$ cat src/rtl/threewire_cmd_queue.sv
// Command queue in front of a threewire master.
// Host commands are buffered in a small FIFO and issued to the master one at a time, in order.
// Read results come back through a second FIFO.
// Optional watchdog: define THREEWIRE_CMDQ_TIMEOUT_EN to build it. Without it, out_err is tied to 0.
module threewire_cmd_queue #(
  parameter int unsigned ADDR_BITS      = 9,
  parameter int unsigned DATA_BITS      = 16,
  parameter int unsigned CMD_DEPTH      = 4,
  parameter int unsigned RSP_DEPTH      = 2,
  parameter int unsigned TIMEOUT_CYCLES = 1024
) (
  input  logic                 in_clk,
  input  logic                 in_rst,
  input  logic                 in_cmd_valid,
  output logic                 out_cmd_ready,
  input  logic                 in_cmd_wr,
  input  logic [ADDR_BITS-1:0] in_cmd_addr,
  input  logic [DATA_BITS-1:0] in_cmd_data,
  output logic                 out_rsp_valid,
  input  logic                 in_rsp_ready,
  output logic [ADDR_BITS-1:0] out_rsp_addr,
  output logic [DATA_BITS-1:0] out_rsp_data,
  output logic                 out_tw_start,
  output logic                 out_tw_mode_wr,
  output logic [ADDR_BITS-1:0] out_tw_addr,
  output logic [DATA_BITS-1:0] out_tw_wr_data,
  input  logic [DATA_BITS-1:0] in_tw_rd_data,
  input  logic                 in_tw_busy,
  output logic                 out_err,
  output logic                 out_idle
);

  localparam int unsigned CmdPtrW = $clog2(CMD_DEPTH);
  localparam int unsigned RspPtrW = $clog2(RSP_DEPTH);
  localparam int unsigned CmdW    = 1 + ADDR_BITS + DATA_BITS;
  localparam int unsigned RspW    = ADDR_BITS + DATA_BITS;

  typedef enum logic [1:0] {StIdle, StLaunch, StActive, StDone} state_e;

  state_e                 state_q;
  logic [CmdW-1:0]        cmd_mem [CMD_DEPTH];
  logic [CmdPtrW:0]       cmd_wptr_q, cmd_rptr_q;
  logic [RspW-1:0]        rsp_mem [RSP_DEPTH];
  logic [RspPtrW:0]       rsp_wptr_q, rsp_rptr_q;
  logic                   tw_start_q, tw_mode_wr_q;
  logic [ADDR_BITS-1:0]   tw_addr_q;
  logic [DATA_BITS-1:0]   tw_wr_data_q;
  logic [CmdW-1:0]        cmd_head;
  logic [RspW-1:0]        rsp_head;
  logic cmd_empty, cmd_full, rsp_empty, rsp_full;
  logic cmd_push, cmd_pop, rsp_push, rsp_pop, launch_ok, timeout_hit;

  // FIFO status and handshakes; the extra pointer MSB separates full from empty
  always_comb begin
    cmd_head  = cmd_mem[cmd_rptr_q[CmdPtrW-1:0]];
    rsp_head  = rsp_mem[rsp_rptr_q[RspPtrW-1:0]];
    cmd_empty = (cmd_wptr_q == cmd_rptr_q);
    cmd_full  = (cmd_wptr_q[CmdPtrW] != cmd_rptr_q[CmdPtrW]) &&
                (cmd_wptr_q[CmdPtrW-1:0] == cmd_rptr_q[CmdPtrW-1:0]);
    rsp_empty = (rsp_wptr_q == rsp_rptr_q);
    rsp_full  = (rsp_wptr_q[RspPtrW] != rsp_rptr_q[RspPtrW]) &&
                (rsp_wptr_q[RspPtrW-1:0] == rsp_rptr_q[RspPtrW-1:0]);
    cmd_push  = in_cmd_valid && !cmd_full;
    cmd_pop   = (state_q == StDone) || timeout_hit;
    rsp_push  = (state_q == StDone) && !tw_mode_wr_q && !rsp_full;
    rsp_pop   = in_rsp_ready && !rsp_empty;
    // Only reads need a free response slot; writes may go while responses back up
    launch_ok = !cmd_empty && (cmd_head[CmdW-1] || !rsp_full);
  end

  // Command storage, entries are {wr, addr, data}
  always_ff @(posedge in_clk) begin
    if (cmd_push) cmd_mem[cmd_wptr_q[CmdPtrW-1:0]] <= {in_cmd_wr, in_cmd_addr, in_cmd_data};
  end

  // Response storage, entries are {addr, data}
  always_ff @(posedge in_clk) begin
    if (rsp_push) rsp_mem[rsp_wptr_q[RspPtrW-1:0]] <= {tw_addr_q, in_tw_rd_data};
  end

  // FIFO pointers
  always_ff @(posedge in_clk) begin
    if (in_rst) begin
      cmd_wptr_q <= '0;
      cmd_rptr_q <= '0;
      rsp_wptr_q <= '0;
      rsp_rptr_q <= '0;
    end else begin
      if (cmd_push) cmd_wptr_q <= cmd_wptr_q + 1'b1;
      if (cmd_pop)  cmd_rptr_q <= cmd_rptr_q + 1'b1;
      if (rsp_push) rsp_wptr_q <= rsp_wptr_q + 1'b1;
      if (rsp_pop)  rsp_rptr_q <= rsp_rptr_q + 1'b1;
    end
  end

  // Sequencer: launch head command, follow master busy, retire
  always_ff @(posedge in_clk) begin
    if (in_rst) begin
      state_q      <= StIdle;
      tw_start_q   <= 1'b0;
      tw_mode_wr_q <= 1'b0;
      tw_addr_q    <= '0;
      tw_wr_data_q <= '0;
    end else begin
      unique case (state_q)
        StIdle: begin
          if (launch_ok) begin
            state_q      <= StLaunch;
            tw_start_q   <= 1'b1;
            tw_mode_wr_q <= cmd_head[CmdW-1];
            tw_addr_q    <= cmd_head[DATA_BITS +: ADDR_BITS];
            tw_wr_data_q <= cmd_head[DATA_BITS-1:0];
          end
        end
        StLaunch: begin
          if (timeout_hit) begin
            tw_start_q <= 1'b0;
            state_q    <= StIdle;
          end else if (in_tw_busy) begin
            tw_start_q <= 1'b0;
            state_q    <= StActive;
          end
        end
        StActive: begin
          if (timeout_hit)      state_q <= StIdle;
          else if (!in_tw_busy) state_q <= StDone;
        end
        StDone:  state_q <= StIdle;
        default: state_q <= StIdle;
      endcase
    end
  end

`ifdef THREEWIRE_CMDQ_TIMEOUT_EN
  localparam int unsigned WdW = $clog2(TIMEOUT_CYCLES + 1);
  logic [WdW-1:0] wd_q;
  logic           err_q;
  logic           in_flight;

  assign in_flight   = (state_q == StLaunch) || (state_q == StActive);
  assign timeout_hit = in_flight && (wd_q == WdW'(TIMEOUT_CYCLES - 1));
  assign out_err     = err_q;

  // Watchdog over LAUNCH+ACTIVE; error flag is sticky until reset
  always_ff @(posedge in_clk) begin
    if (in_rst) begin
      wd_q  <= '0;
      err_q <= 1'b0;
    end else begin
      if (state_q == StIdle && launch_ok) wd_q <= '0;
      else if (in_flight)                 wd_q <= wd_q + 1'b1;
      if (timeout_hit) err_q <= 1'b1;
    end
  end
`else
  assign timeout_hit = 1'b0;
  assign out_err     = 1'b0;
`endif

  // Output mapping; response fields read as zero when nothing is held
  always_comb begin
    out_cmd_ready  = !cmd_full;
    out_rsp_valid  = !rsp_empty;
    out_rsp_addr   = rsp_empty ? '0 : rsp_head[DATA_BITS +: ADDR_BITS];
    out_rsp_data   = rsp_empty ? '0 : rsp_head[DATA_BITS-1:0];
    out_tw_start   = tw_start_q;
    out_tw_mode_wr = tw_mode_wr_q;
    out_tw_addr    = tw_addr_q;
    out_tw_wr_data = tw_wr_data_q;
    out_idle       = (state_q == StIdle) && cmd_empty && rsp_empty;
  end

endmodule
$ cat config.mk
export PLATFORM = asap7
export DESIGN_NAME = threewire_cmd_queue
export DESIGN_NICKNAME = d
export VERILOG_FILES = /design/src/rtl/threewire_cmd_queue.sv
export SDC_FILE = /design/constraint.sdc
export NUM_CORES = 1
export LEC_CHECK = 0
export CORE_MARGIN = 0.75
export CORE_UTILIZATION = 30
export CORNER = WC
export CTS_CLUSTER_DIAMETER = 50
export DETAILED_ROUTE_END_ITERATION = 10
export DONT_BUFFER_PORTS = 1
export SLEW_MARGIN = 5
export SYNTH_ARGS = -nofsm -noshare
export SYNTH_HDL_FRONTEND = slang
export SYNTH_SLANG_ARGS = --single-unit
export TNS_END_PERCENT = 20
$ cat constraint.sdc
# times in ps, capacitances in fF
create_clock -name in_clk -period 565 [get_ports in_clk]
set_input_delay 113 -clock in_clk [delete_from_list [all_inputs] [get_ports in_clk]]
set_output_delay 113 -clock in_clk [all_outputs]
set_load 5 [all_outputs]
## Yosys cells after proc, flatten, opt, wreduce, memory -nomap -nowiden

Memories as Yosys holds them, arrays and structs flattened. A register that Yosys moved wholly into a read port is not among the register bits.
Index checks and enable logic that the tools add are counted.

| storage, ports and cells | value |
|---|---|
| memory bits (writable) | 154 |
| memories kept | 2 |
| output and inout port bits | 56 |
| bits in registers | 39 |

Memories:

| memory | depth | width | rd ports | clocked after memory_dff | wr ports | RTL line | RTL |
|---|---|---|---|---|---|---|---|
| cmd_mem | 4 | 26 | 1 | 1 | 1 | 41 | `logic [CmdW-1:0] cmd_mem [CMD_DEPTH];` |
| rsp_mem | 2 | 25 | 1 | 1 | 1 | 43 | `logic [RspW-1:0] rsp_mem [RSP_DEPTH];` |

| operators by class | value |
|---|---|
| mux-type cells | 17 |
| reduce and logical (&&, ||, !) cells | 20 |
| add/sub/neg operators | 4 |
| equal/unequal tests | 12 |

Operators by type and width:

| operator | count |
|---|---|
| 16-bit 2-to-1 mux | 1 |
| 2-bit 2-to-1 mux | 5 |
| 1-bit logical AND | 9 |
| 9-bit 2-to-1 mux | 1 |
| 1-bit 2-to-1 mux | 8 |
| 2-bit one-hot mux with 4 select lines | 1 |
| 3-bit by 1-bit adder with 3-bit output (second input constant) | 2 |
| 2-bit != test (second input constant) | 3 |
| 3-bit AND reduction | 2 |
| 1-bit zero test | 5 |
| 2-bit by 1-bit adder with 2-bit output (second input constant) | 2 |
| 2-bit == test | 2 |
| 2-bit == test (second input constant) | 2 |
| 3-bit == test | 1 |
| 2-bit by 1-bit == test with 1-bit output (second input constant) | 1 |
| 2-bit zero test | 1 |
| 1-bit != test | 2 |
| 1-bit one-hot mux with 2 select lines | 1 |
| 2-bit AND reduction | 1 |
| 2-bit nonzero test | 1 |
| 1-bit == test | 1 |
| 1-bit logical OR | 1 |

## Logic depth before layout (Yosys ltp)

Gate-level depths: netlist (run 1).

| depth | value |
|---|---|
| depth in word-level cells | 7 |
| mapped depth | 7 |

## Worst setup path before layout (run 1)

No wires, ideal clock.

| timing | value |
|---|---|
| path type | reg-to-output |
| start point | register rsp_wptr_q[0] |
| end point | output out_rsp_addr[1] |
| required time | 452.0 ps |
| path slack | 77.9 ps |
| stages on the path, launching flop included | 6 |
| arrival | 374.1 ps |
| path buffers | 2 |
| cell sequence | DFFHQNx1 -> XNOR2x2 -> NAND2x1 -> BUFx2 -> OA211x2 -> BUFx2 |

| between the ends | value |
|---|---|
| longest elaborated chain between the ends | 2 |

RTL lines:

| what | RTL line | RTL |
|---|---|---|
| start: declaration | 44 | `logic [RspPtrW:0] rsp_wptr_q, rsp_rptr_q;` |
| start signal: assignment | 91 | `if (rsp_push) rsp_wptr_q <= rsp_wptr_q + 1'b1;` |
| 2-bit == test | 60 | `rsp_empty = (rsp_wptr_q == rsp_rptr_q);` |
| 9-bit 2-to-1 mux | 164 | `out_rsp_addr = rsp_empty ? '0 : rsp_head[DATA_BITS +: ADDR_BITS];` |
| end: declaration | 21 | `output logic [ADDR_BITS-1:0] out_rsp_addr,` |

Every way passes these cells.

## Worst setup path in the final report (run 1)

| timing | value |
|---|---|
| start point | register rsp_wptr_q[0] |
| end point | output out_rsp_addr[8] |

Same word-level chain as after synthesis.

==> impl_metrics.csv, run 1 <==
group,metric,value,unit
placement,numPortBuffers,0,
clock_tree,clockBufferDepth,2,
critical_path,cp_max_fo,27,
route,wirelength,3030,um
cells_and_area,fin_area,147,um^2
cells_and_area,drive_gt1_frac,0.236,
power_and_ir_drop,total_leakage_power,1680,nW
timing,finalClockSkew,9.73,ps
route,wl_per_cell,2.48,um
cells_and_area,fin_cells,1220,
clock_tree,cts-buffers-inserted,17,
route,drt_iter0_drc,212,
timing,fin_crit,546,ps
global_routing,overflow,0,
power_and_ir_drop,power.density,6900,nW/um^2
cells_and_area,area_growth,7.90,%
power_and_ir_drop,p_total,0.00101,W
critical_path,reg2reg_depth,6,
clock_tree,clk_latency,131,ps
power_and_ir_drop,intPower,0.000711,W
floorplanning,floorplan.die_area,519,um^2
global_routing,grt_util_all_layers,0.0691,
synth,syn_inst,1047,
floorplanning,dieHeight,22.8,um
route,vias,8993,
timing,hold_violations,0,
power_and_ir_drop,power_frac_comb,0.221,
timing,fmax,1830,MHz
power_and_ir_drop,ir_drop,3210,uV
critical_path,cp-start-kind,"register",
worst_hold_path,hold_class,"in2reg",
floorplanning,rows,78,
timing,tightest_slew,253,ps
route,routed-wl-m4,274,um
clock_tree,htree_levels,4,
cells_and_area,diodes,0,
timing,setup_tns,0,ps
synth,synth_top_cell_area_share,0.421,
synth,yosysSeqAreaShare,0.421,
clock_tree,clkTransAtPathRegs,28,ps
global_routing,grt_pass1_vias,7718,
clock_tree,cts_tree,"done",
floorplanning,core,447,um^2
power_and_ir_drop,p_clk_frac,0.275,
route,m3_length,1410,um
route,drc,0,
synth,syn-num-nets,1094,
floorplanning,pin_count,103,
timing,rsz0062_at_grt,"no",
floorplanning,initial_core_util,0.304,
synth,synth_ff_type,"DFFHQNx1",
global_routing,grt_pass1_wl,4410,um
synth,synth_seq_cells,196,
clock_tree,clock_sinks,196,
placement,dp_cells,1123,
synth,synthesis.area,136,um^2
synth,async_flop_share,0,
synth,synth.area.top_cells,"DFFHQNx1, AND3x1, AO21x1, NAND2x1, INVx1",
clock_tree,clockRootBuffer,"BUFx4",
route,vias_per_cell,7.37,
global_routing,grt_max_degree,56,
critical_path,end_kind,"output pin",
placement,dpl_cell_area,135,um^2
placement,hpwlAfterDp,1920,um
route,dr.pass1.iters,3,
power_and_ir_drop,p_seq_frac,0.504,
critical_path,worstPathArrival,433,ps
timing,setup_viol,0,
cells_and_area,nets,1098,
floorplanning,die_w,22.8,um
route,wl_m2,1260,um
outcome,status,"finished, final reports clean",
timing,finalMaxSlewViolations,0,
timing,relSlewSlack,0.209,
synth,yosysUniqueCellTypes,33,
synth,yosysTopAreaCell,"DFFHQNx1",
job,maxCapViolations,0,
synth,synth_area_per_cell,0.130,um^2
power_and_ir_drop,swShare,0.295,
power_and_ir_drop,p_sw,0.000298,W
route,detail-route-antenna-nets,0,
timing,period_share,0.967,
synth,synth_warnings,1,
critical_path,crit_required,452,ps
placement,gp_congestion,0.527,
critical_path,crit_type,"reg2out",
worst_hold_path,whs_path_depth,2,
[synth_stat cells, types with 3 or more instances]
cell / n
DFFHQNx1: 196
INVx1: 156
AND3x1: 114
AO21x1: 108
BUFx2: 86
NAND2x1: 82
OA211x2: 51
OA21x2: 31
NOR2x1: 27
OR4x1: 27
AOI211x1: 26
OAI22x1: 26
AOI221x1: 25
AOI21x1: 22
BUFx3: 18
AND2x2: 8
NAND2x2: 5
XNOR2x2: 5
XOR2x2: 5
BUFx6f: 4
OR3x1: 4
AO211x2: 3
AO31x2: 3
OR2x2: 3
[stage by stage]
stage	hold WS, ps	util	setup WS (ps)
CTS	0.0153	0.322	3.80
finish	7.94	0.328	18.6
global placement	77.8	0.301	72.9
detailed placement	78.7	0.301	68.8
global route	0.636	0.328	0.392
floorplan	73.6	-	77.9
[registers in the layout (all words and copies together) (netlist names), named ones only]
register,count
rsp_mem,50
out_tw_mode_wr,1
rsp_rptr_q,2
out_tw_start,1
state_q,2
out_tw_wr_data,16
cmd_mem,104
out_tw_addr,9
cmd_wptr_q,3
cmd_rptr_q,3
rsp_wptr_q,2
[cell type report]
type | instances | area (um^2)
clock buffers | 21 | 4.65
clock inverters | 11 | 2.42
fillers | 2036 | 300
inverters | 156 | 6.82
multi-input cells | 584 | 63.2
flip-flops and latches | 196 | 57.3
well taps | 156 | 4.55
tie cells | 1 | 0.0437
repair buffers | 95 | 7.64
[cell families (layout without fill, tap and decap cells)]
logic type / after synthesis / count (layout) / synth area share
other: 1 / 1 / 0.000322
flip-flops: 196 / 196 / 0.421
XOR/XNOR: 11 / 11 / 0.0131
AO/OA/AOI/OAI: 299 / 299 / 0.269
AND/OR/NAND/NOR: 274 / 274 / 0.183
buffers and inverters: 266 / 283 / 0.114
[power by group through the flow]
stage / logic [W] / registers, W / clock network, W
3_5_place_dp: 0.000213 / 0.000523 / 0
6_report: 0.000223 / 0.000510 / 0.000278
2_1_floorplan: 0.000202 / 0.000516 / 0
3_3_place_gp: 0.000211 / 0.000522 / 0
5_1_grt: 0.000236 / 0.000515 / 0.000292
4_1_cts: 0.000220 / 0.000511 / 0.000281
[worst max-delay path, cell delays in order, from the launching register on]
cell and delay [ps]:
DFFHQNx2 98, XNOR2x2 55, NAND2x1 18, BUFx10 45
OA211x2 84
[cell usage in the layout (no fill, tap or decap), types with 2 or more instances in the layout]
master	count
DFFHQNx1	190
INVx1	156
AND3x1	114
AO21x1	108
NAND2x1	82
BUFx2	82
OA211x2	51
OA21x2	31
OR4x1	27
NOR2x1	27
OAI22x1	26
AOI211x1	26
AOI221x1	25
AOI21x1	22
BUFx10	19
AND2x2	8
XNOR2x2	5
XOR2x2	5
NAND2x2	5
CKINVDCx5p33	5
BUFx6f	5
OR3x1	4
DFFHQNx2	4
AO31x2	3
OR2x2	3
AO211x2	3
BUFx3	3
BUFx5	3
AO21x2	2
NOR3x1	2
DFFHQNx3	2
BUFx24	2
INVx3	2
INVx5	2
[path summary, 6_finish.rpt]
| path | from | slack [ps] | end |
|---|---|---|---|
| min | in_tw_rd_data[9] | 8 | rsp_mem[0][9] |
| max | rsp_wptr_q[0] | 19 | out_rsp_addr[8] |
| min reg2reg | rsp_mem[1][17] | 78 | rsp_mem[1][17] |
| max reg2reg | rsp_wptr_q[0] | 37 | rsp_mem[1][7] |
[layer usage]
| layer | share of wire | global-route usage |
|---|---|---|
| M4 | 0.090 | 0.0254 |
| M5 | 0.027 | 0.0178 |
| M6 | 0 | 0 |
| M2 | 0.42 | 0.162 |
| M7 | 0 | 0 |
| M3 | 0.47 | 0.133 |
[timing repair]
action                                  in CTS  in global routing
hold endpoints to repair                    81                 55
gates resized for setup                      6                  2
endpoints found under the setup margin      26                 26
setup buffers                                1                  2
hold buffers                                30                 32
pin swaps                                    1                  7
No activity file was read; power rests on OpenSTA's default activity.
==> run 2: changes to the inputs <==
CAP_MARGIN = 20   (was unset)
CELL_PAD_IN_SITES_DETAIL_PLACEMENT = 1   (was unset)
CELL_PAD_IN_SITES_GLOBAL_PLACEMENT = 2   (was unset)
CORE_MARGIN = 1.2   (was 0.75)
PLACE_DENSITY_LB_ADDON = 0.1   (was unset)
==> impl_metrics.csv, run 2 (synthesis results as in run 1) <==
group,metric,value,unit
outcome,status,"finished, final reports clean",
cells_and_area,fin_area,146,um^2
floorplanning,rows,78,
cells_and_area,fin_cells,1218,
timing,fmax,1830,MHz
critical_path,crit_type,"reg2out",
global_routing,overflow,0,
clock_tree,clockBufferDepth,2,
cells_and_area,diodes,0,
floorplanning,pin_count,103,
timing,hold_violations,0,
clock_tree,cts_tree,"done",
cells_and_area,fill_cells,2461,
global_routing,grt_util_all_layers,0.0771,
critical_path,timing.rr.start,"rsp_rptr_q[0]",
global_routing,grt_max_degree,53,
global_routing,grt_pass1_vias,8418,
cells_and_area,largest_reg_flops,104,
route,detail-route-antenna-nets,0,
timing,setup_viol,0,
power_and_ir_drop,total_leakage_power,1700,nW
critical_path,crit_required,452,ps
placement,gp_congestion,0.515,
critical_path,cp-start-kind,"register",
timing,rsz0062_at_grt,"yes",
floorplanning,die_w,23.7,um
timing,relSlewSlack,0.164,
clock_tree,clk_latency,138,ps
worst_hold_path,hold_class,"in2reg",
power_and_ir_drop,power.density,7070,nW/um^2
floorplanning,dieHeight,23.7,um
route,vias,8930,
route,dr.pass1.iters,3,
cells_and_area,nets,1096,
timing,fin_crit,547,ps
clock_tree,htree_levels,4,
cells_and_area,final_common_cell,"DFFHQNx1",
timing,tightest_slew,268,ps
global_routing,grt_pass1_wl,5190,um
route,drt_iter0_drc,131,
timing,period_share,0.969,
worst_hold_path,whs_path_depth,3,
power_and_ir_drop,ir_drop,2290,uV
critical_path,end_kind,"output pin",
clock_tree,clock_sinks,196,
timing,finalClockSkew,8.76,ps
job,maxCapViolations,0,
critical_path,worstReg2RegEnd,"rsp_mem[0][4]",
floorplanning,core,447,um^2
power_and_ir_drop,p_total,0.00103,W
cells_and_area,area_growth,7.24,%
critical_path,worstPathArrival,434,ps
critical_path,reg2reg_depth,6,
route,wl_per_cell,2.90,um
critical_path,r2r_slack,58,ps
route,drc,0,
route,wirelength,3540,um
route,vias_per_cell,7.33,
placement,dpl_cell_area,135,um^2
floorplanning,initial_core_util,0.304,
worst_hold_path,hold_end,"cmd_mem[1][14]",
critical_path,cp_max_fo,15,
placement,numPortBuffers,0,
cells_and_area,regArea,57.3,um^2
critical_path,startpoint,"rsp_wptr_q[0]",
placement,dp_cells,1125,
clock_tree,clkTransAtPathRegs,27,ps
floorplanning,floorplan.die_area,561,um^2
timing,hold-worst-slack,15.1,ps
timing,finalMaxSlewViolations,0,
placement,hpwlAfterDp,2220,um
cells_and_area,final_cell_mix,"DFFHQNx1, INVx1, AND3x1, AO21x1",
cells_and_area,multi_input_area,63.2,um^2
worst_hold_path,min_from,"in_cmd_data[14]",
cells_and_area,drive_gt1_frac,0.236,
clock_tree,clockRootBuffer,"BUFx4",
clock_tree,cts-buffers-inserted,17,
[run 2: worst max path at each step]
stage	cells past startpoint	endpoint	slack [ps]
6_report	4	out_rsp_addr[3]	18
5_1_grt	4	out_rsp_addr[0]	-9
4_1_cts	4	out_rsp_data[13]	-0.8
3_5_place_dp	4	out_tw_wr_data[15]	83
3_3_place_gp	5	rsp_mem[0][14]	82
2_1_floorplan	5	out_rsp_addr[1]	78
[run 2: area by class of cell]
| cell class | count | area share |
|---|---|---|
| timing repair buffer | 93 | 0.0520 |
| clock buffer | 30 | 0.0410 |
| inverter | 156 | 0.0469 |
| sequential | 196 | 0.393 |
| clock inverter | 2 | 0.00130 |
| tap | 156 | 0.0312 |
| multi-input combinational | 584 | 0.434 |
| tie | 1 | 0.000300 |
[run 2: timing repair]
action	CTS	global route
gates resized for setup	8	2
pin swaps	4	6
endpoints found under the setup margin	25	26
endpoints found under the hold margin	139	9
hold buffers	45	9
setup buffers	4	2
cloned	1	0
[run 2: through the flow]
| stage | util | TNS, ps | setup WS (ps) |
|---|---|---|---|
| 2_1_floorplan | - | 0 | 77.9 |
| 3_3_place_gp | 0.301 | 0 | 81.6 |
| 3_5_place_dp | 0.301 | 0 | 82.9 |
| 4_1_cts | 0.324 | -2.28 | -0.829 |
| 5_1_grt | 0.326 | -139 | -9.00 |
| 6_report | 0.326 | 0 | 17.5 |
[run 2: critical path: stages (launching register included)]
cell      delay, ps
DFFHQNx2         95
XNOR2x2          59
NAND2x2          24
BUFx12f          34
OA211x2          77
[run 2: metal layers]
layer | vias to the layer above | track usage | wire length, um
M3 | 310 | 0.149 | 1650
M4 | 85 | 0.0278 | 189
M1 | 3523 | - | -
M6 | 0 | 0 | 0
M5 | 0 | 0.0199 | 89
M2 | 5012 | 0.180 | 1600
M7 | - | 0 | 0
[run 2: power breakdown]
part	internal [W]	total (W)	leakage (nW)	switching, W
registers	0.000461	0.000510	575	0.0000484
clock network	0.000173	0.000293	126	0.000120
logic	0.000104	0.000226	1000	0.000122
==> run 3: changes to the inputs <==
REMOVE_ABC_BUFFERS = 1   (was unset)
==> impl_metrics.csv, run 3 (synthesis results as in run 1) <==
group,metric,value,unit
clock_tree,cts_tree,"done",
route,drc,0,
critical_path,end_kind,"output pin",
route,dr.pass1.iters,3,
route,routed-wl-m4,165,um
clock_tree,htree_levels,4,
timing,fin_crit,547,ps
critical_path,worstReg2RegEnd,"rsp_mem[0][3]",
worst_hold_path,hold_class,"in2reg",
job,maxCapViolations,0,
critical_path,crit_type,"reg2out",
clock_tree,clk_latency,133,ps
critical_path,critPathSlowestCell,"DFFHQNx2",
cells_and_area,fin_area,144,um^2
floorplanning,floorplan.die_area,561,um^2
route,vias_per_cell,7.30,
critical_path,cp_max_fo,9,
global_routing,grt_util_all_layers,0.0739,
cells_and_area,drive_gt1_frac,0.226,
placement,pre_cts_slack,99.3,ps
placement,dpl_cell_area,134,um^2
cells_and_area,multi_input_area,63.2,um^2
timing,finalClockSkew,7.44,ps
worst_hold_path,min_from,"in_tw_busy",
critical_path,crit_path_max_incr_delay,95,ps
placement,gp_congestion,0.521,
cells_and_area,regArea,57.3,um^2
timing,finalMaxSlewViolations,0,
cells_and_area,final_common_cell,"DFFHQNx1",
global_routing,grt_max_degree,69,
cells_and_area,final_cell_mix,"DFFHQNx1, INVx1, AND3x1, AO21x1, NAND2x1",
power_and_ir_drop,ir_drop,2280,uV
route,drt_iter0_drc,131,
timing,tightest_slew,241,ps
clock_tree,clockRootBuffer,"BUFx4",
timing,rsz0062_at_grt,"yes",
critical_path,crit_family,"flip-flops",
critical_path,cp-start-kind,"register",
floorplanning,pin_count,103,
floorplanning,initial_core_util,0.304,
critical_path,startpoint,"rsp_wptr_q[0]",
cells_and_area,largest_reg_flops,104,
timing,setup_slack,18.0,ps
timing,period_share,0.968,
global_routing,grt_pass1_vias,8297,
timing,setup_viol,0,
route,vias,8784,
cells_and_area,nets,1084,
global_routing,grt_pass1_wl,5000,um
timing,relSlewSlack,0.246,
clock_tree,clockBufferDepth,2,
power_and_ir_drop,total_leakage_power,1660,nW
clock_tree,clkTransAtPathRegs,26,ps
cells_and_area,diodes,0,
cells_and_area,fill_cells,2436,
floorplanning,rows,78,
global_routing,overflow,0,
route,detail-route-antenna-nets,0,
critical_path,timing.rr.start,"rsp_rptr_q[0]",
floorplanning,dieHeight,23.7,um
route,wl_per_cell,2.84,um
critical_path,worstPathArrival,434,ps
route,m3_length,1640,um
critical_path,reg2reg_depth,7,
critical_path,crit_required,452,ps
placement,hpwlAfterDp,2070,um
timing,hold_violations,0,
placement,numPortBuffers,0,
clock_tree,cts-buffers-inserted,17,
critical_path,path_depth,4,
floorplanning,die_w,23.7,um
power_and_ir_drop,power.density,6860,nW/um^2
timing,fmax,1830,MHz
critical_path,r2r_slack,54,ps
critical_path,path_buf_inv,1,
critical_path,crit_path_cell_trace,"XNOR2x2 -> NAND2x2 -> BUFx12f -> OA211x2",
outcome,status,"finished, final reports clean",
clock_tree,clock_sinks,196,
route,wirelength,3420,um
route,wl_m2,1540,um
cells_and_area,area_growth,5.67,%
critical_path,crit_end,"out_rsp_addr[5]",
floorplanning,core,447,um^2
[run 3: cell types whose count changed in the layout (fill, tap and decap cells not counted), sizes merged]
cell	before	now
BUF	123	110
INV	158	157
[run 3: power by group]
| group | switching, W | internal (W) |
|---|---|---|
| Clock | 0.000114 | 0.000137 |
| Combinational | 0.000120 | 0.000103 |
| Sequential | 0.0000476 | 0.000462 |
[run 3: worst min-delay path by stage]
stage	to	slack [ps]	cells after the start
after floorplan	cmd_mem[1][25]	74	1
final	state_q[1]	16	2
after CTS	state_q[1]	6	2
after global placement	cmd_mem[1][25]	76	1
after detailed placement	cmd_mem[1][25]	77	1
after global routing	cmd_mem[1][9]	0.7	3
[run 3: layer usage]
metal	vias to the layer above	part of all wire	global-route usage
M6	0	0	0
M4	59	0.048	0.0228
M3	254	0.48	0.147
M1	3496	-	-
M5	0	0.021	0.0188
M7	-	0	0
M2	4975	0.45	0.171
[run 3: area by class of cell]
cell class / instances / area share
clock buffers: 29 / 0.0344
clock inverters: 1 / 0.000508
inverters: 156 / 0.0476
multi-input cells: 584 / 0.441
flip-flops and latches: 196 / 0.399
well taps: 156 / 0.0317
tie cells: 1 / 0.000305
repair buffers: 81 / 0.0459
[run 3: stage by stage]
stage,hold WS (ps),std cells,setup TNS [ps],utilization,power [W]
2_1_floorplan,73.6,937,-55818,-,0.000706
3_3_place_gp,76.3,1123,0,0.301,0.000735
3_5_place_dp,76.6,1123,0,0.301,0.000736
4_1_cts,6.33,1201,0,0.320,0.000993
5_1_grt,0.657,1204,-198,0.321,0.00102
6_report,16.3,1204,0,0.321,0.000985
[run 3: worst reg2reg max path, stage by stage (launching register included)]
cell,delay (ps)
DFFHQNx1,87
XNOR2x2,70
BUFx6f,30
BUFx2,32
AOI211x1,66
BUFx2,112
AND3x1,65
AO21x1,26
[run 3: repair_timing]
action,CTS,global route
setup buffers,3,1
setup endpoints to repair,25,24
pin swaps,3,11
hold buffers,45,0
endpoints found under the hold margin,139,0
cloned,0,2
